This design was run with a modified .lib file in place of the original IHP SG13G2 PDK's. Gate delays, capacitances and power were changed (see the excerpt below), so these are not the results of the original IHP SG13G2. The PDK's .lef, .gds and wire RC files are unchanged.

File: src/rtl/snoop_bus_pkg.sv
// Shared definitions for the snooping bus controller: bus commands, MSI line
// states, controller FSM states and default widths.
package snoop_bus_pkg;

    localparam logic [1:0] CMD_NONE   = 2'b00;
    localparam logic [1:0] CMD_RDMISS = 2'b01;
    localparam logic [1:0] CMD_WRMISS = 2'b10;
    localparam logic [1:0] CMD_INV    = 2'b11;

    localparam logic [1:0] I = 2'b00;
    localparam logic [1:0] S = 2'b01;
    localparam logic [1:0] M = 2'b10;

    localparam int unsigned TAG_W_DEF  = 5;
    localparam int unsigned DATA_W_DEF = 7;

    typedef enum logic [2:0] {
        IDLE,
        WB,
        BCAST,
        SNOOP,
        OWN_WB,
        MEM_RD,
        RSP
    } state_e;

endpackage

File: src/rtl/snoop_bus_controller_rr_arbiter.sv
// N-way round-robin arbiter: one-hot grant searched from the pointer upward,
// pointer moves past the completed winner when adv is pulsed.
module rr_arbiter #(
    parameter int unsigned N = 3
) (
    input  logic         clock,
    input  logic         reset,
    input  logic [N-1:0] req,
    input  logic         adv,
    input  logic [N-1:0] adv_gnt,
    output logic [N-1:0] gnt
);

    localparam int unsigned PTR_W = (N > 1) ? $clog2(N) : 1;

    logic [PTR_W-1:0] ptr_q, ptr_d;
    logic             found;

    always_comb begin
        gnt   = '0;
        found = 1'b0;
        // First pass covers indices at/above the pointer, second pass wraps.
        for (int unsigned i = 0; i < N; i++) begin
            if (!found && req[i] && (PTR_W'(i) >= ptr_q)) begin
                gnt[i] = 1'b1;
                found  = 1'b1;
            end
        end
        for (int unsigned i = 0; i < N; i++) begin
            if (!found && req[i] && (PTR_W'(i) < ptr_q)) begin
                gnt[i] = 1'b1;
                found  = 1'b1;
            end
        end

        ptr_d = ptr_q;
        if (adv) begin
            for (int unsigned i = 0; i < N; i++) begin
                if (adv_gnt[i]) begin
                    ptr_d = (i + 1 == N) ? '0 : PTR_W'(i + 1);
                end
            end
        end
    end

    always_ff @(posedge clock or posedge reset) begin
        if (reset) begin
            ptr_q <= '0;
        end else begin
            ptr_q <= ptr_d;
        end
    end

endmodule

File: src/rtl/snoop_bus_controller.sv
// Shared snooping bus stage behind the MSI caches: arbitrates misses and
// invalidates, broadcasts them, handles victim/owner writebacks and fills.
module snoop_bus_controller
    import snoop_bus_pkg::*;
#(
    parameter int unsigned NPROC   = 3,
    parameter int unsigned TAG_W   = TAG_W_DEF,
    parameter int unsigned DATA_W  = DATA_W_DEF,
    parameter int unsigned MEM_LAT = 2
) (
    input  logic                    clock,
    input  logic                    reset,
    input  logic [NPROC-1:0]        req_valid,
    input  logic [2*NPROC-1:0]      req_cmd,
    input  logic [TAG_W*NPROC-1:0]  req_tag,
    input  logic [NPROC-1:0]        wb_valid,
    input  logic [TAG_W*NPROC-1:0]  wb_tag,
    input  logic [DATA_W*NPROC-1:0] wb_data,
    output logic [NPROC-1:0]        gnt,
    output logic                    bus_valid,
    output logic [1:0]              bus_cmd,
    output logic [TAG_W-1:0]        bus_tag,
    output logic [NPROC-1:0]        bus_src,
    input  logic [NPROC-1:0]        snp_hit_m,
    input  logic [DATA_W*NPROC-1:0] snp_data,
    output logic                    rsp_valid,
    output logic [DATA_W-1:0]       rsp_data,
    output logic                    done_next,
    output logic                    mem_we,
    output logic                    proto_err
);

    localparam int unsigned CNT_W = (MEM_LAT > 1) ? $clog2(MEM_LAT) : 1;
    localparam logic [CNT_W-1:0] CNT_LAST = CNT_W'(MEM_LAT - 1);

    state_e              state_q, state_d;
    logic [NPROC-1:0]    gnt_q, gnt_d;
    logic [1:0]          cmd_q, cmd_d;
    logic [TAG_W-1:0]    tag_q, tag_d;
    logic [TAG_W-1:0]    wb_tag_q, wb_tag_d;
    logic [DATA_W-1:0]   wb_data_q, wb_data_d;
    logic [DATA_W-1:0]   fill_q, fill_d;
    logic [CNT_W-1:0]    cnt_q, cnt_d;
    logic                proto_err_q, proto_err_d;

    logic [DATA_W-1:0]   mem_q [2**TAG_W];
    logic                mem_wr_en;
    logic [TAG_W-1:0]    mem_wr_addr;
    logic [DATA_W-1:0]   mem_wr_data;

    logic [NPROC-1:0]    eligible;
    logic [NPROC-1:0]    arb_gnt;
    logic [NPROC-1:0]    hits;
    logic                go_wb;
    logic                own_found;

    always_comb begin
        eligible = '0;
        for (int unsigned i = 0; i < NPROC; i++) begin
            eligible[i] = req_valid[i] && (req_cmd[2*i +: 2] != CMD_NONE);
        end
    end

    rr_arbiter #(.N(NPROC)) u_arb (
        .clock   (clock),
        .reset   (reset),
        .req     (eligible),
        .adv     (state_q == RSP),
        .adv_gnt (gnt_q),
        .gnt     (arb_gnt)
    );

    assign hits = snp_hit_m & ~gnt_q;

    always_comb begin
        state_d     = state_q;
        gnt_d       = gnt_q;
        cmd_d       = cmd_q;
        tag_d       = tag_q;
        wb_tag_d    = wb_tag_q;
        wb_data_d   = wb_data_q;
        fill_d      = fill_q;
        cnt_d       = cnt_q;
        proto_err_d = proto_err_q;
        mem_wr_en   = 1'b0;
        mem_wr_addr = '0;
        mem_wr_data = '0;
        mem_we      = 1'b0;
        bus_valid   = 1'b0;
        rsp_valid   = 1'b0;
        done_next   = 1'b0;
        go_wb       = 1'b0;
        own_found   = 1'b0;

        case (state_q)
            IDLE: begin
                cnt_d = '0;
                for (int unsigned i = 0; i < NPROC; i++) begin
                    if (arb_gnt[i]) begin
                        cmd_d     = req_cmd[2*i +: 2];
                        tag_d     = req_tag[i*TAG_W +: TAG_W];
                        wb_tag_d  = wb_tag[i*TAG_W +: TAG_W];
                        wb_data_d = wb_data[i*DATA_W +: DATA_W];
                        go_wb     = wb_valid[i];
                    end
                end
                if (|arb_gnt) begin
                    gnt_d   = arb_gnt;
                    state_d = go_wb ? WB : BCAST;
                end
            end
            WB: begin
                mem_we = 1'b1;
                if (cnt_q == CNT_LAST) begin
                    mem_wr_en   = 1'b1;
                    mem_wr_addr = wb_tag_q;
                    mem_wr_data = wb_data_q;
                    cnt_d       = '0;
                    state_d     = BCAST;
                end else begin
                    cnt_d = cnt_q + 1'b1;
                end
            end
            BCAST: begin
                bus_valid = 1'b1;
                state_d   = SNOOP;
            end
            SNOOP: begin
                if (cmd_q == CMD_INV) begin
                    state_d = RSP;
                end else if (|hits) begin
                    for (int unsigned i = 0; i < NPROC; i++) begin
                        if (!own_found && hits[i]) begin
                            own_found = 1'b1;
                            fill_d    = snp_data[i*DATA_W +: DATA_W];
                        end
                    end
                    // More than one bit set means two caches claim M.
                    if ((hits & (hits - 1'b1)) != '0) begin
                        proto_err_d = 1'b1;
                    end
                    state_d = OWN_WB;
                end else begin
                    state_d = MEM_RD;
                end
            end
            OWN_WB: begin
                mem_we = 1'b1;
                if (cnt_q == CNT_LAST) begin
                    mem_wr_en   = 1'b1;
                    mem_wr_addr = tag_q;
                    mem_wr_data = fill_q;
                    cnt_d       = '0;
                    state_d     = RSP;
                end else begin
                    cnt_d = cnt_q + 1'b1;
                end
            end
            MEM_RD: begin
                if (cnt_q == CNT_LAST) begin
                    fill_d  = mem_q[tag_q];
                    cnt_d   = '0;
                    state_d = RSP;
                end else begin
                    cnt_d = cnt_q + 1'b1;
                end
            end
            RSP: begin
                rsp_valid = (cmd_q != CMD_INV);
                done_next = 1'b1;
                gnt_d     = '0;
                state_d   = IDLE;
            end
            default: begin
                state_d = IDLE;
            end
        endcase
    end

    always_ff @(posedge clock or posedge reset) begin
        if (reset) begin
            state_q     <= IDLE;
            gnt_q       <= '0;
            cmd_q       <= '0;
            tag_q       <= '0;
            wb_tag_q    <= '0;
            wb_data_q   <= '0;
            fill_q      <= '0;
            cnt_q       <= '0;
            proto_err_q <= 1'b0;
        end else begin
            state_q     <= state_d;
            gnt_q       <= gnt_d;
            cmd_q       <= cmd_d;
            tag_q       <= tag_d;
            wb_tag_q    <= wb_tag_d;
            wb_data_q   <= wb_data_d;
            fill_q      <= fill_d;
            cnt_q       <= cnt_d;
            proto_err_q <= proto_err_d;
        end
    end

    // Memory contents survive reset; only the write port is clocked here.
    always_ff @(posedge clock) begin
        if (mem_wr_en) begin
            mem_q[mem_wr_addr] <= mem_wr_data;
        end
    end

    assign gnt       = gnt_q;
    assign bus_cmd   = bus_valid ? cmd_q : '0;
    assign bus_tag   = bus_valid ? tag_q : '0;
    assign bus_src   = bus_valid ? gnt_q : '0;
    assign rsp_data  = rsp_valid ? fill_q : '0;
    assign proto_err = proto_err_q;

endmodule

File: config.mk
export PLATFORM = ihp-sg13g2
export DESIGN_NAME = snoop_bus_controller
export DESIGN_NICKNAME = d
export VERILOG_FILES = /design/src/rtl/snoop_bus_pkg.sv /design/src/rtl/snoop_bus_controller_rr_arbiter.sv /design/src/rtl/snoop_bus_controller.sv
export SDC_FILE = /design/constraint.sdc
export NUM_CORES = 1
export LEC_CHECK = 0
export BUFFER_PORTS_ARGS = -buffer_cell sg13g2_buf_2
export CAP_MARGIN = 20
export CORE_UTILIZATION = 40
export DETAILED_ROUTE_END_ITERATION = 6
export LIB_FILES = /design/modified/sg13g2_stdcell_typ_1p20V_25C.lib
export PLACE_DENSITY = 0.68
export SLEW_MARGIN = 20
export SYNTH_ARGS = -nofsm -noshare
export SYNTH_HDL_FRONTEND = slang
export SYNTH_SLANG_ARGS = --single-unit
File: constraint.sdc
create_clock -name clock -period 1.1 [get_ports clock]
set_input_delay 0.055 -clock clock [delete_from_list [all_inputs] [get_ports clock]]
set_output_delay 0.055 -clock clock [all_outputs]
set_load 0.02 [all_outputs]
File: ihp-sg13g2_excerpts/config.mk
# From ihp-sg13g2/config.mk (excerpt)
# The design's config.mk overrides what is set with ?=.
export DONT_USE_CELLS += \
sg13g2_lgcp_1 \
sg13g2_sighold \
sg13g2_slgcp_1 \
sg13g2_dfrbp_2
export IO_PLACER_V ?= Metal2
export IO_PLACER_H ?= Metal3
export CORE_MARGIN ?= 17.5
export PLACE_DENSITY ?= 0.65
export MIN_ROUTING_LAYER    ?= Metal2
export MAX_ROUTING_LAYER    ?= Metal5
File: ihp-sg13g2_excerpts/tech.lef
# From ihp-sg13g2/lef/sg13g2_tech.lef (excerpt)
LAYER Metal1
  TYPE ROUTING ;
  DIRECTION HORIZONTAL ;
  PITCH 0.42 ;
  WIDTH 0.16 ;
END Metal1
LAYER Metal2
  TYPE ROUTING ;
  DIRECTION VERTICAL ;
  PITCH 0.48 ;
  WIDTH 0.20 ;
END Metal2
LAYER Metal3
  TYPE ROUTING ;
  DIRECTION HORIZONTAL ;
  PITCH 0.42 ;
  WIDTH 0.20 ;
END Metal3
LAYER Metal4
  TYPE ROUTING ;
  DIRECTION VERTICAL ;
  PITCH 0.48 ;
  WIDTH 0.20 ;
END Metal4
LAYER Metal5
  TYPE ROUTING ;
  DIRECTION HORIZONTAL ;
  PITCH 0.42 ;
  WIDTH 0.20 ;
END Metal5
# From ihp-sg13g2/lef/sg13g2_stdcell.lef (excerpt)
SITE CoreSite
  CLASS CORE ;
  SIZE 0.48 BY 3.78 ;
END CoreSite
File: ihp-sg13g2_excerpts/setRC.tcl
# From ihp-sg13g2/setRC.tcl (excerpt)
# kohm/um and pF/um, for estimates until the routed wires are extracted.
set_layer_rc -layer Metal2 -resistance 2.53519E-03 -capacitance 1.69121E-04
set_layer_rc -layer Metal3 -resistance 1.54329E-03 -capacitance 1.82832E-04
set_layer_rc -layer Metal4 -resistance 6.31424E-04 -capacitance 1.66454E-04
set_layer_rc -layer Metal5 -resistance 6.84051E-04 -capacitance 8.57431E-05
set_wire_rc -signal -resistance 2.07259E-03 -capacitance 1.73072E-04
set_wire_rc -clock -resistance 2.48603E-03 -capacitance 1.44812E-04
File: ihp-sg13g2_excerpts/modified/cells.lib
/* modified .lib: these are not the original PDK's values */
/* An excerpt, not the whole library; the values are the modified ones that the flow read. Cells:
   for some kinds of gate, the type with the most total area after synthesis of the first run. Some
   cells of the worst setup path after layout of the first run are included. Some of that path's
   arcs have their delay table, with only the index points near the path's slews and loads. Of an
   arc's conditions, only those that set its delay on the path are kept. Further tables are
   examples, with their first few index points only. Everything else is left out. */
/* /design/modified/sg13g2_stdcell_typ_1p20V_25C.lib (modified) */
library (sg13g2_stdcell_typ_1p20V_25C) {
  delay_model : table_lookup;
  capacitive_load_unit (1,pf);
  leakage_power_unit : "1pW";
  time_unit : "1ns";
  voltage_unit : "1V";
  input_threshold_pct_fall : 50;
  input_threshold_pct_rise : 50;
  nom_voltage : 1.2;
  output_threshold_pct_fall : 50;
  output_threshold_pct_rise : 50;
  slew_lower_threshold_pct_fall : 20;
  slew_lower_threshold_pct_rise : 20;
  slew_upper_threshold_pct_fall : 80;
  slew_upper_threshold_pct_rise : 80;
  power_lut_template (POWER_7x7ds1) {
    variable_1 : input_transition_time;
    variable_2 : total_output_net_capacitance;
  }
  lu_table_template (TIMING_DELAY_7x7ds1) {
    variable_1 : input_net_transition;
    variable_2 : total_output_net_capacitance;
  }
  power_lut_template (passive_POWER_7x1ds1) {
    variable_1 : input_transition_time;
  }
  cell (sg13g2_a21oi_2) {
    area : 14.5152;
    pin (Y) {
      direction : "output";
      function : "!((A1*A2)+B1)";
      max_capacitance : 0.6;
      timing () {
        related_pin : "A2";
        timing_sense : negative_unate;
        timing_type : combinational;
        cell_rise (TIMING_DELAY_7x7ds1) {
          index_1 ("0.0966, 0.174");
          index_2 ("0.001, 0.0468, 0.078");
          values ( \
            "0.058126, 0.161953, 0.228892", \
            "0.069956, 0.182551, 0.250174" \
          );
        }
      }
    }
    pin (A1) {
      direction : "input";
      capacitance : 0.00441791;
    }
    pin (A2) {
      direction : "input";
      capacitance : 0.00462101;
    }
    pin (B1) {
      direction : "input";
      capacitance : 0.00428648;
    }
  }
  cell (sg13g2_a22oi_1) {
    area : 10.8486;
    cell_leakage_power : 240.236;
    pin (Y) {
      direction : "output";
      function : "!((A1*A2)+(B1*B2))";
      max_capacitance : 0.3;
    }
    pin (A1) {
      direction : "input";
      capacitance : 0.00235874;
    }
    pin (A2) {
      direction : "input";
      capacitance : 0.00235272;
    }
    pin (B1) {
      direction : "input";
      capacitance : 0.00230878;
    }
    pin (B2) {
      direction : "input";
      capacitance : 0.0022917;
    }
  }
  cell (sg13g2_and2_1) {
    area : 9.072;
    cell_leakage_power : 134.858;
    pin (X) {
      direction : "output";
      function : "(A*B)";
      max_capacitance : 0.3;
      timing () {
        related_pin : "A";
        timing_sense : positive_unate;
        timing_type : combinational;
        cell_rise (TIMING_DELAY_7x7ds1) {
          index_1 ("0.0186, 0.0966, 0.174");
          index_2 ("0.001, 0.0234, 0.039");
          values ( \
            "0.0583418, 0.118872, 0.157331", \
            "0.0866687, 0.148056, 0.186447", \
            "0.105258, 0.167372, 0.205962" \
          );
        }
      }
    }
    pin (A) {
      direction : "input";
      capacitance : 0.00231373;
    }
    pin (B) {
      direction : "input";
      capacitance : 0.00230787;
    }
  }
  cell (sg13g2_buf_1) {
    area : 7.2576;
    cell_leakage_power : 125.761;
    pin (X) {
      direction : "output";
      function : "A";
      max_capacitance : 0.3;
    }
    pin (A) {
      direction : "input";
      capacitance : 0.00190125;
    }
  }
  cell (sg13g2_buf_2) {
    area : 9.072;
    pin (X) {
      direction : "output";
      function : "A";
      max_capacitance : 0.6;
      timing () {
        related_pin : "A";
        timing_sense : positive_unate;
        timing_type : combinational;
        cell_fall (TIMING_DELAY_7x7ds1) {
          index_1 ("0.0186, 0.0966, 0.174");
          index_2 ("0.001, 0.0468, 0.078");
          values ( \
            "0.0488382, 0.0980544, 0.126165", \
            "0.077863, 0.128119, 0.156298", \
            "0.0969456, 0.148726, 0.177026" \
          );
        }
      }
    }
    pin (A) {
      direction : "input";
      capacitance : 0.00220018;
    }
  }
  cell (sg13g2_dfrbpq_1) {
    area : 48.9888;
    cell_leakage_power : 827.036;
    pin (Q) {
      direction : "output";
      function : "IQ";
      max_capacitance : 0.3;
    }
    pin (CLK) {
      direction : "input";
      capacitance : 0.00307434;
      internal_power () {
        rise_power (passive_POWER_7x1ds1) {
          index_1 ("0.0186, 0.0966, 0.174");
          values ( \
            "0.0169016, 0.0163106, 0.016351" \
          );
        }
      }
    }
    pin (D) {
      direction : "input";
      capacitance : 0.00157578;
    }
    pin (RESET_B) {
      direction : "input";
      capacitance : 0.00564619;
    }
    ff (IQ,IQN) {
      clear : "RESET_B'";
      clocked_on : "CLK";
      next_state : "D";
    }
  }
  cell (sg13g2_dfrbpq_2) {
    area : 50.8032;
    pin (Q) {
      direction : "output";
      function : "IQ";
      max_capacitance : 0.6;
      timing () {
        related_pin : "CLK";
        timing_sense : non_unate;
        timing_type : rising_edge;
        cell_fall (TIMING_DELAY_7x7ds1) {
          index_1 ("0.0186, 0.0966");
          index_2 ("0.001, 0.0468");
          values ( \
            "0.0917378, 0.126043", \
            "0.112405, 0.146671" \
          );
        }
      }
    }
    pin (CLK) {
      direction : "input";
      capacitance : 0.00308476;
    }
    pin (D) {
      direction : "input";
      capacitance : 0.00157984;
    }
    pin (RESET_B) {
      direction : "input";
      capacitance : 0.0056951;
    }
    ff (IQ,IQN) {
      clear : "RESET_B'";
      clocked_on : "CLK";
      next_state : "D";
    }
  }
  cell (sg13g2_inv_1) {
    area : 5.4432;
    cell_leakage_power : 103.955;
    pin (Y) {
      direction : "output";
      function : "!(A)";
      max_capacitance : 0.3;
      timing () {
        related_pin : "A";
        timing_sense : negative_unate;
        timing_type : combinational;
        cell_fall (TIMING_DELAY_7x7ds1) {
          index_1 ("0.0186, 0.0966");
          index_2 ("0.001, 0.0234");
          values ( \
            "0.0155094, 0.0562756", \
            "0.0309537, 0.091923" \
          );
        }
      }
    }
    pin (A) {
      direction : "input";
      capacitance : 0.00226529;
    }
  }
  cell (sg13g2_mux2_1) {
    area : 18.144;
    cell_leakage_power : 362.118;
    pin (X) {
      direction : "output";
      function : "(!S*A0)+(S*A1)";
      max_capacitance : 0.3;
      timing () {
        related_pin : "S";
        timing_sense : negative_unate;
        timing_type : combinational;
        when : "(A0 * !A1)";
        cell_rise (TIMING_DELAY_7x7ds1) {
          index_1 ("0.0186, 0.0966");
          index_2 ("0.001, 0.0234");
          values ( \
            "0.115562, 0.184804", \
            "0.148863, 0.218209" \
          );
        }
      }
      internal_power () {
        related_pin : "S";
        rise_power (POWER_7x7ds1) {
          index_1 ("0.0186, 0.0966, 0.174");
          index_2 ("0.001, 0.0234");
          values ( \
            "0.0137059, 0.0142806", \
            "0.013568, 0.0141136", \
            "0.0135209, 0.0139595" \
          );
        }
      }
    }
    pin (A0) {
      direction : "input";
      capacitance : 0.0030308;
    }
    pin (A1) {
      direction : "input";
      capacitance : 0.00314422;
    }
    pin (S) {
      direction : "input";
      capacitance : 0.00550484;
    }
  }
  cell (sg13g2_nand2_1) {
    area : 7.2576;
    cell_leakage_power : 162.491;
    pin (Y) {
      direction : "output";
      function : "!(A*B)";
      max_capacitance : 0.3;
    }
    pin (A) {
      direction : "input";
      capacitance : 0.00239532;
    }
    pin (B) {
      direction : "input";
      capacitance : 0.00247184;
    }
  }
  cell (sg13g2_nand2_2) {
    area : 10.8864;
    pin (Y) {
      direction : "output";
      function : "!(A*B)";
      max_capacitance : 0.6;
      timing () {
        related_pin : "B";
        timing_sense : negative_unate;
        timing_type : combinational;
        cell_fall (TIMING_DELAY_7x7ds1) {
          index_1 ("0.0966, 0.174, 0.3294");
          index_2 ("0.001, 0.0468, 0.078");
          values ( \
            "0.0573555, 0.170153, 0.237361", \
            "0.0707263, 0.201703, 0.271956", \
            "0.0874377, 0.253501, 0.332187" \
          );
        }
      }
    }
    pin (A) {
      direction : "input";
      capacitance : 0.00464104;
    }
    pin (B) {
      direction : "input";
      capacitance : 0.0047419;
    }
  }
  cell (sg13g2_nor2_1) {
    area : 7.2576;
    cell_leakage_power : 129.361;
    pin (Y) {
      direction : "output";
      function : "!(A+B)";
      max_capacitance : 0.3;
    }
    pin (A) {
      direction : "input";
      capacitance : 0.00246295;
    }
    pin (B) {
      direction : "input";
      capacitance : 0.00236444;
    }
  }
  cell (sg13g2_nor3_1) {
    area : 9.072;
    pin (Y) {
      direction : "output";
      function : "!(A+B+C)";
      max_capacitance : 0.3;
      timing () {
        related_pin : "A";
        timing_sense : negative_unate;
        timing_type : combinational;
        cell_rise (TIMING_DELAY_7x7ds1) {
          index_1 ("0.0186, 0.0966");
          index_2 ("0.001, 0.0234, 0.039");
          values ( \
            "0.0429893, 0.154337, 0.2308", \
            "0.0573104, 0.169671, 0.246373" \
          );
        }
      }
    }
    pin (A) {
      direction : "input";
      capacitance : 0.00243889;
    }
    pin (B) {
      direction : "input";
      capacitance : 0.00244803;
    }
    pin (C) {
      direction : "input";
      capacitance : 0.002348;
    }
  }
  cell (sg13g2_o21ai_1) {
    area : 9.072;
    cell_leakage_power : 125.374;
    pin (Y) {
      direction : "output";
      function : "!((A1+A2)*B1)";
      max_capacitance : 0.3;
      timing () {
        related_pin : "A1";
        timing_sense : negative_unate;
        timing_type : combinational;
        cell_rise (TIMING_DELAY_7x7ds1) {
          index_1 ("0.0186, 0.0966");
          index_2 ("0.001, 0.0234");
          values ( \
            "0.0574837, 0.192319", \
            "0.0819995, 0.220188" \
          );
        }
      }
      internal_power () {
        related_pin : "B1";
        rise_power (POWER_7x7ds1) {
          index_1 ("0.0186, 0.0966");
          index_2 ("0.001, 0.0234, 0.039");
          values ( \
            "0.00189875, 0.00247455, 0.002466", \
            "0.0017268, 0.00220992, 0.00225361" \
          );
        }
      }
    }
    pin (A1) {
      direction : "input";
      capacitance : 0.00360756;
    }
    pin (A2) {
      direction : "input";
      capacitance : 0.00357444;
    }
    pin (B1) {
      direction : "input";
      capacitance : 0.0034343;
    }
  }
  cell (sg13g2_or2_1) {
    area : 9.072;
    cell_leakage_power : 222.896;
    pin (X) {
      direction : "output";
      function : "(A+B)";
      max_capacitance : 0.3;
      timing () {
        related_pin : "A";
        timing_sense : positive_unate;
        timing_type : combinational;
        cell_rise (TIMING_DELAY_7x7ds1) {
          index_1 ("0.0186, 0.0966");
          index_2 ("0.001, 0.0234, 0.039");
          values ( \
            "0.0400204, 0.0868621, 0.1177", \
            "0.0664066, 0.11362, 0.144495" \
          );
        }
      }
    }
    pin (A) {
      direction : "input";
      capacitance : 0.00202437;
    }
    pin (B) {
      direction : "input";
      capacitance : 0.00188364;
    }
  }
  cell (sg13g2_tiehi) {
    area : 7.2576;
    cell_leakage_power : 85.3572;
    pin (L_HI) {
      direction : "output";
      function : "1";
    }
  }
}
# results with the modified .lib
# Word-level counts from Yosys, hierarchy flattened
# Memories as Yosys holds them, arrays and structs flattened.
# Cells that the tools add are included.
# op_classes
reduce_logical	44
n_lt_le_gt_ge	6
n_bitwise	4
n_eq_ne	15
n_mux	73
addsub	2
# ops
cell	n
$mux 7	12
$mux 5	9
$mux 1	32
$pmux 7 s2	2
$mux 2	9
$logic_and 1x1->1	16
$mux 3	5
$pmux 3 s5	1
$ne 2x2->1 const B	6
$reduce_bool 2->1	6
$pmux 5 s2	1
$eq 3x3->1 const B	3
$reduce_bool 3->1	3
$reduce_or 3->1	3
$logic_not 1->1	7
$and 3x3->3	2
$eq 3x2->1 const B	2
$pmux 3 s2	1
$reduce_and 2->1	3
$reduce_and 5->1	1
$ge 1x2->1 const A	2
$lt 1x2->1 const A	2
$ne 4x4->1 const B	1
$reduce_and 4->1	1
13 further kinds	14
# totals
reg_bits	36
output_inout_bits	25
input_bits	89
ramBits	224
mem_count	1
# memory_table
memory	depth	word_bits	rd	rd_clocked_by_memory_dff	wr	line	source
mem_q	32	7	1	0	1	snoop_bus_controller.sv:46	logic [DATA_W-1:0] mem_q [2**TAG_W];

# Longest topological paths before layout
# Gate-level depths: netlist of the first run.
# logic_depth
ltp_word	29
depth_mapped	10
depth_no_buf	6

# Hierarchy
# From an unflattened synthesis of the first run, not the netlist that was laid out.
# unflattened
cells_unflattened	1079
area_unflattened_um2	24128.7
# by_module_without_submodules
module	seq_area_each_um2	cells_per_inst	area_per_inst_um2	n_inst
snoop_bus_controller	12639.1	1055	23836.6	1
rr_arbiter	98.0	24	292.1	1

# Least setup slack after synthesis of the first run
# OpenSTA, ideal clock, no wires.
# synth_path
path_kind	reg2reg
from	reg tag_q[2]
to	reg fill_q[4]
period_less_slack_ps	956
t_required_ps	1033
path_buffers	2
stages_incl_launch_ff	7
arrival_time_ps	888
slack_ps	144
path_cell_list	dfrbpq_1 buf_4 buf_2 mux4_1 mux4_1 a21oi_1 o21ai_1
# synth_via
elab_chain_cells	3
# synth_rtl
item	line	source
from (decl)	snoop_bus_controller.sv:39	logic [TAG_W-1:0] tag_q, tag_d;
from (signal assigned)	snoop_bus_controller.sv:195	tag_q <= tag_d;
$mem_v2 32x7	-	
$mux 7	snoop_bus_controller.sv:160	if (cnt_q == CNT_LAST) begin
$pmux 7 s2	snoop_bus_controller.sv:95	case (state_q)
to (signal assigned)	snoop_bus_controller.sv:198	fill_q <= fill_d;
to (decl)	snoop_bus_controller.sv:42	logic [DATA_W-1:0] fill_q, fill_d;
# No other way between the ends. The select of a mux whose other input is x is not followed.
# A chain may end at the register's enable or synchronous reset.

# Worst setup path in the final report of the first run
# layout_path
from	reg state_q[0]
to	mem mem_q[17][6] (netlist bit)
# layout_via
elab_chain_cells	5
elab_cells_between_ends	8
cone_classes	eq/ne (2); mux (5); reduce/logical (1)
# layout_rtl
item	line	source
from (decl)	snoop_bus_controller.sv:36	state_e state_q, state_d;
from (signal assigned)	snoop_bus_controller.sv:192	state_q <= state_d;
$eq 3x3->1 / $eq 3x1->1 (equally long branches)	snoop_bus_controller.sv:95	
$reduce_or 2->1 (no source line)	-	
$mux 1	-	
$mux 1	snoop_bus_controller.sv:206	if (mem_wr_en) begin
$mux 1 (not written as such)	snoop_bus_controller.sv:207	mem_q[mem_wr_addr] <= mem_wr_data;
to (decl)	snoop_bus_controller.sv:46	
# Several ways; a longest one is shown, not always the timed one.

# Use of the excerpt's cells after synthesis of the first run
# synth_cells_by_type
lib_cell	n	area_um2
dfrbpq_1	260	12737.1
mux2_1	266	4826.3
o21ai_1	59	535.2
nor2_1	54	391.9
buf_1	50	362.9
buf_2	35	317.5
nand2_1	42	304.8
a22oi_1	26	282.1
and2_1	23	208.7
nor3_1	8	72.6
inv_1	12	65.3
a21oi_2	4	58.1
or2_1	5	45.4
nand2_2	4	43.5
tiehi	1	7.3
types not in the excerpt (19)	186	3835.6
all cells	1035	24094.2

# Slew, load and delay along the final worst setup path of the first run
# Extracted parasitics: loads include the wires, and delays are computed at the effective capacitance, not at the whole load.
# layout_launch
path_kind	reg2reg
launch_clk_at_ns	0.2222
# layout_path_arcs
lib_cell	pins	edge_in_out	wire_delay_in_ns	input_transition_ns	fanout	output_load_pF	arc_delay_ns
dfrbpq_2	CLK->Q	rise->fall	0.0000	0.0206	8	0.0247	0.1099
buf_2	A->X	fall->fall	0.0002	0.0277	5	0.0159	0.0681
nand3b_1	A_N->Y	fall->fall	0.0002	0.0291	2	0.0113	0.1439
a21oi_2	A2->Y	fall->rise	0.0001	0.1189	5	0.0178	0.1005
inv_1	A->Y	rise->fall	0.0002	0.0824	3	0.0136	0.0603
nor3_1	A->Y	fall->rise	0.0000	0.0465	2	0.0197	0.1410
nand2_2	B->Y	rise->fall	0.0004	0.1534	2	0.0152	0.1061
buf_2	A->X	fall->fall	0.0002	0.0700	5	0.0460	0.1164
mux2_1	S->X	fall->rise	0.0004	0.0661	1	0.0061	0.1517
# layout_path_end
arrival_time_ns	1.2220
t_required_ns	1.2531
slack_ns	0.0311

# results with the modified .lib
==> results.sh, run 1 <==
export IMPL_dp_cells=1447
export IMPL_grt_pass1_vias=9635
export IMPL_status="complete, no violations"
export IMPL_critPathMaxFanout=8
export IMPL_synth_top_cell_by_area="dfrbpq_1"
export IMPL_grt_usage=0.0775
export IMPL_cpMostUsedCell="buf_2"
export IMPL_die_w_um=280
export IMPL_vias_per_cell=5.99
export IMPL_h_tree_depth=3
export IMPL_worst_slew_pin_slew_ps=370
export IMPL_path_cells="buf_2 > nand3b_1 > a21oi_2 > inv_1 > nor3_1 > nand2_2 > buf_2 > mux2_1"
export IMPL_portBuffers=113
export IMPL_num_fill_cells=3202
export IMPL_die_area_um2=78600
export IMPL_cts_buffers=42
export IMPL_critPathCaptureType="flop"
export IMPL_clock_sinks=260
export IMPL_fp_row_count=64
export IMPL_grt_pass1_wl_um=70400
export IMPL_grt_busiest_layer="Metal2"
export IMPL_cts_path_max_buffers=3
export IMPL_critPathSlowestCell="mux2_1"
export IMPL_path_class="reg -> reg"
export IMPL_cp_data_required_time_ps=1250
export IMPL_synth_distinct_cells=34
export IMPL_grt_max_degree=9
export IMPL_initial_utilization=0.407
export IMPL_tns_ps=0
export IMPL_fin_crit_ps=1070
export IMPL_wirelength_um=47200
export IMPL_leakagePower_nw=3020
export IMPL_core_area_um2=59200
export IMPL_maxCapViolCount=0
export IMPL_cts_root_buffer="buf_8"
export IMPL_drc_errors=0
export IMPL_avgSynthCellArea_um2=23.3
export IMPL_taps=0
export IMPL_maxSlewViolCount=0
export IMPL_relSlewSlack=0.853
export IMPL_critPathMaxStageDelay_ps=150
export IMPL_synth_area_top_cells="dfrbpq_1 53%, mux2_1 20%, mux4_1 9.5%, o21ai_1 2.2%, nor2_1 1.6%"
export IMPL_place_congestion=0.465
export IMPL_ant_nets=0
export IMPL_fp_dieH_um=280
export IMPL_synth_most_common_cell="mux2_1"
export IMPL_routedWlPerCell_um=31.4
export IMPL_crit_buf_inv=3
export IMPL_dp_hpwl_um=37200
export IMPL_ios=114
export IMPL_firstDrtPassIters=4
export IMPL_final_hold_viol_count=0
export IMPL_use_metal3=0.135
export IMPL_startpoint_type="flop"
export IMPL_drv_fanout=0
export IMPL_yosys_most_used_dff="dfrbpq_1"
export IMPL_finalNonFillerCells=1504
export IMPL_drtIter0Drc=401
export IMPL_insertion_delay_ps=220
export IMPL_setup_viol=0
export IMPL_ys_seq_area_frac=0.529
export IMPL_cp_arrival_ps=1220
export IMPL_netlist_area_um2=24100
export IMPL_fin_nets=1587
export IMPL_fin_skew_ps=5.43
export IMPL_synth_common_cells="266 x mux2_1, 260 x dfrbpq_1, 60 x mux4_1"
export IMPL_synth_cells=1035
export IMPL_ir_drop_v=0.0146
export IMPL_synth_ff_latch_count=260
export IMPL_finalCritPeriodShare=0.972
export IMPL_yosysWarnings=1
export IMPL_hold_class="in -> reg"
export IMPL_drive_gt1_frac=0.185
export IMPL_antenna_diode_count=0
export IMPL_vias=9007
export IMPL_clkTransAtPathRegs_ps=20
export IMPL_timing_fmax_mhz=936
export IMPL_cts_tree="built"
export IMPL_overflow=0
export IMPL_antenna_found_initial=0
export IMPL_synth_top_area_share=0.529
export IMPL_synthToLayoutAreaGrowth_pct=21.6
export IMPL_use_metal2=0.179
export IMPL_metal4_usage=0
export IMPL_crit_family="simple AND/OR/NAND/NOR gates"
export IMPL_p_per_area_nw_per_um2=1490
==> power breakdown <==
part           switching [W]  internal, W
sequential          0.000610       0.0223
combinational        0.00362      0.00630
clock                0.00285      0.00787
total                0.00708       0.0365
==> what timing repair did <==
action                     4_1_cts  5_1_grt
setup endpoints to repair        2      202
pin swaps                        0        6
gates resized for setup          3       46
setup buffers                    0        7
hold buffers                     0        0
hold endpoints to repair         0        0
==> worst min-delay path, stage by stage <==
cell and delay (ps):
buf_2 40, a22oi_1 40, a21oi_1 70, nor3_1 20
==> area by class of cell <==
class	instances	area [um^2]	share of cell area
clock buffer	50	2070	0.0707
inverter	12	65.3	0.00223
multi-input combinational	644	10000	0.343
sequential	260	12700	0.435
tie	224	1630	0.0555
timing repair buffer	314	2740	0.0934
==> placed cells by master (no fill, tap or decap), types with 2 or more instances in the layout <==
master    count
a21oi_2       4
nor2b_1      19
nand2_2       6
a21o_1        4
nand2b_2      2
a22oi_1      26
dfrbpq_1    254
buf_1       115
or2_1         5
inv_1        12
buf_2       183
a221oi_1      5
buf_8        10
a21oi_1      23
nor2_2        6
tiehi       224
and2_1       22
buf_4        15
nor3_1        8
nand2b_1     11
nor2_1       52
nor4_1        3
mux2_1      265
nand3b_1      8
nand4_1       4
nand2_1      40
dfrbpq_2      6
mux4_1       60
buf_16       41
o21ai_1      59
nor3_2        2
nand3_1       5
==> worst paths after layout <==
check	start	endpoint	depth (start not counted)	slack (ps)
setup / recovery	state_q[0]	mem_q[17][6]	8	30
min in group asynchronous	reset	cnt_q	2	60
max in group asynchronous	reset	cmd_q[0]	3	800
setup reg to reg	state_q[0]	mem_q[17][6]	8	30
hold reg to reg	u_arb.ptr_q[0]	u_arb.ptr_q[0]	2	180
hold / removal	wb_valid[2]	state_q[1]	4	30
==> layer usage <==
metal	wire, um	part of all wire	vias to the layer above
Metal3	23100	0.49	122
Metal1	-	-	4690
Metal5	0	0	-
Metal4	956	0.020	0
Metal2	23200	0.49	4195
==> metrics by stage <==
stage / power (W) / util / hold WS (ps) / worst slack (ps) / area, um^2
after floorplan: 0.0308 / - / 159 / 144 / 25700
after global placement: 0.0327 / 0.456 / 169 / -28.1 / 27000
after detailed placement: 0.0327 / 0.456 / 170 / -29.8 / 27000
after CTS: 0.0434 / 0.491 / 14.1 / 2.00 / 29100
after global routing: 0.0446 / 0.495 / 11.5 / -8.19 / 29300
final: 0.0436 / 0.495 / 27.6 / 31.1 / 29300
==> sequential cells by signal (all words and copies together), names as in the netlist <==
| name | count |
|---|---|
| cmd_q | 2 |
| cnt_q | 1 |
| fill_q | 7 |
| gnt | 3 |
| mem_q | 224 |
| proto_err | 1 |
| state_q | 3 |
| tag_q | 5 |
| u_arb.ptr_q | 2 |
| wb_data_q | 7 |
| wb_tag_q | 5 |
==> kinds of logic after synthesis <==
group / share of synthesized area
flops: 0.529
compound gates: 0.0501
other cells: 0.000301
mux: 0.295
buf+inv: 0.0551
simple gates: 0.0706
Power figures use the tool's default switching activity.
==> run 2, diff against run 1 <==
Settings changed: GPL_ROUTABILITY_DRIVEN from default to 0, HOLD_SLACK_MARGIN from default to 0.06.
# results with the modified .lib
==> run 2 against run 1 <==
Effect of this change:
- power is 0.16% higher
- core utilization is 0.66 points higher
- first-iteration DRC count is 8.5% higher
- worst setup slack worse by 22 ps
- sequential share of layout area is 0.58 points lower
- non-clock buffer count is 24 higher
- global-route usage is 0.12 points higher
- combinational power is 0.7% higher
- hold slack better by 62 ps
- register-to-register slack hardly changed
- largest power group unchanged
==> results.sh, run 2 (synthesis gave the netlist of run 1 again) <==
export IMPL_whs_endpoint="proto_err"
export IMPL_reg2reg_to="mem_q[17][6]"
export IMPL_fin_skew_ps=5.25
export IMPL_cts_tree="built"
export IMPL_final_hold_viol_count=0
export IMPL_cts_path_max_buffers=3
export IMPL_reg2reg_depth=8
export IMPL_h_tree_depth=3
export IMPL_finalCritPeriodShare=0.992
export IMPL_die_w_um=280
export IMPL_timing_fmax_mhz=916
export IMPL_cp_data_required_time_ps=1250
export IMPL_critPathSlowestCell="dlygate4sd3_1"
export IMPL_ios=114
export IMPL_core_area_um2=59200
export IMPL_final_area_um2=29700
export IMPL_ant_nets=0
export IMPL_overflow=0
export IMPL_maxCapViolCount=0
export IMPL_holdWs_ps=89.6
export IMPL_routedWlPerCell_um=31.3
export IMPL_fp_row_count=64
export IMPL_taps=0
export IMPL_path_class="in -> reg"
export IMPL_antenna_found_initial=0
export IMPL_cts_root_buffer="buf_8"
export IMPL_rrSetupSlack_ps=40
export IMPL_cpMostUsedCell="o21ai_1"
export IMPL_drtIter0Drc=435
export IMPL_vias_per_cell=5.99
export IMPL_post_place_ws_ps=-29.8
export IMPL_antenna_diode_count=0
export IMPL_worstHoldPathCells=5
export IMPL_vias=9154
export IMPL_drive_gt1_frac=0.183
export IMPL_drc_errors=0
export IMPL_crit_family="buffers and inverters"
export IMPL_die_area_um2=78600
export IMPL_path_cells="dlygate4sd3_1 > buf_2 > o21ai_1 > o21ai_1 > a221oi_1 > buf_2 > buf_4 > buf_1 > mux2_1 > nor2_1 > o21ai_1"
export IMPL_fp_dieH_um=280
export IMPL_synthToLayoutAreaGrowth_pct=23.2
export IMPL_r2r_start="state_q[0]"
export IMPL_mostFrequentLayoutCells="265 x mux2_1, 254 x dfrbpq_1, 224 x tiehi, 183 x buf_2, 115 x buf_1"
export IMPL_startpoint_type="input port"
export IMPL_clkTransAtPathRegs_ps=20
export IMPL_setup_ws_ps=8.83
export IMPL_grt_usage=0.0787
export IMPL_finalNonFillerCells=1528
export IMPL_reg_largest_list="mem_q x224, fill_q x7, wb_data_q x7"
export IMPL_p_per_area_nw_per_um2=1470
export IMPL_cp_arrival_ps=1240
export IMPL_dp_hpwl_um=37200
export IMPL_grt_pass1_vias=9759
export IMPL_relSlewSlack=0.917
export IMPL_portBuffers=113
export IMPL_insertion_delay_ps=220
export IMPL_ir_drop_v=0.0146
export IMPL_leakagePower_nw=3000
export IMPL_critPathMaxFanout=8
export IMPL_fin_crit_ps=1090
export IMPL_largest_register_ff_count=224
export IMPL_grt_pass1_wl_um=71500
export IMPL_cts_buffers=42
export IMPL_placed_area_um2=27000
export IMPL_status="complete, no violations"
export IMPL_grt_max_degree=9
export IMPL_drv_fanout=0
export IMPL_fin_nets=1611
export IMPL_postLayoutCoreUtil=0.501
export IMPL_clock_sinks=260
export IMPL_layout_commonest_cell="mux2_1"
export IMPL_critPathCaptureType="flop"
export IMPL_critPathMaxStageDelay_ps=290
export IMPL_hold_class="in -> reg"
export IMPL_crit_buf_inv=5
export IMPL_initial_utilization=0.407
export IMPL_setup_viol=0
export IMPL_worst_slew_pin_slew_ps=207
export IMPL_dp_cells=1447
export IMPL_wirelength_um=47900
export IMPL_firstDrtPassIters=5
export IMPL_top_register="mem_q"
export IMPL_worstHoldStart="snp_hit_m[1]"
export IMPL_maxSlewViolCount=0
## run 2: cell types whose count changed in the layout (fill, tap and decap cells not counted), sizes merged
cell and delta:
dlygate4sd3 +23, buf +1
## run 2: power by group
part	switching, W	internal [W]
sequential	0.000612	0.0223
combinational	0.00363	0.00637
clock	0.00284	0.00787
total	0.00708	0.0366
## run 2: how the worst max path moves through the flow
stage / start / slack [ps] / end / cells after the start
after floorplan: tag_q[2] / 140 / fill_q[4] / 6
after global placement: tag_q[0] / -30 / fill_q[0] / 6
after detailed placement: tag_q[0] / -30 / fill_q[0] / 6
after CTS: tag_q[0] / 2 / fill_q[0] / 6
after global routing: req_cmd[5] / -10 / wb_data_q[0] / 11
final: req_cmd[5] / 9 / cmd_q[1] / 11
## run 2: cell type report
cell class / instances / area, um^2
tie: 224 / 1630
timing repair buffer: 338 / 3130
clock buffer: 50 / 2070
sequential: 260 / 12700
fill: 3168 / 29500
multi-input combinational: 644 / 10000
inverter: 12 / 65.3
## run 2: layer usage
layer / routed length, um / GRT usage / vias up
Metal1: - / - / 4734
Metal2: 23400 / 0.183 / 4264
Metal3: 23200 / 0.135 / 152
Metal5: 29 / 0 / -
Metal4: 1310 / 0.000164 / 4
## run 2: tightest hold or removal path: stages
cell	delay, ps
buf_2	50
nor2b_1	50
a21oi_1	50
nor3_1	20
or2_1	60
## run 2: through the flow
step	power (W)	setup TNS, ps
after global placement	0.0327	-28.1
after floorplan	0.0308	0
after detailed placement	0.0327	-29.8
final	0.0437	0
after global routing	0.0447	-69.4
after CTS	0.0435	0
## run 2: timing repair
action                                  4_1_cts  5_1_grt
hold buffers                                 23        0
pin swaps                                     0        7
gates cloned                                  0        0
resized for setup                             3       48
setup buffers                                 0        8
endpoints found under the setup margin        2      212
hold endpoints to repair                     22        0
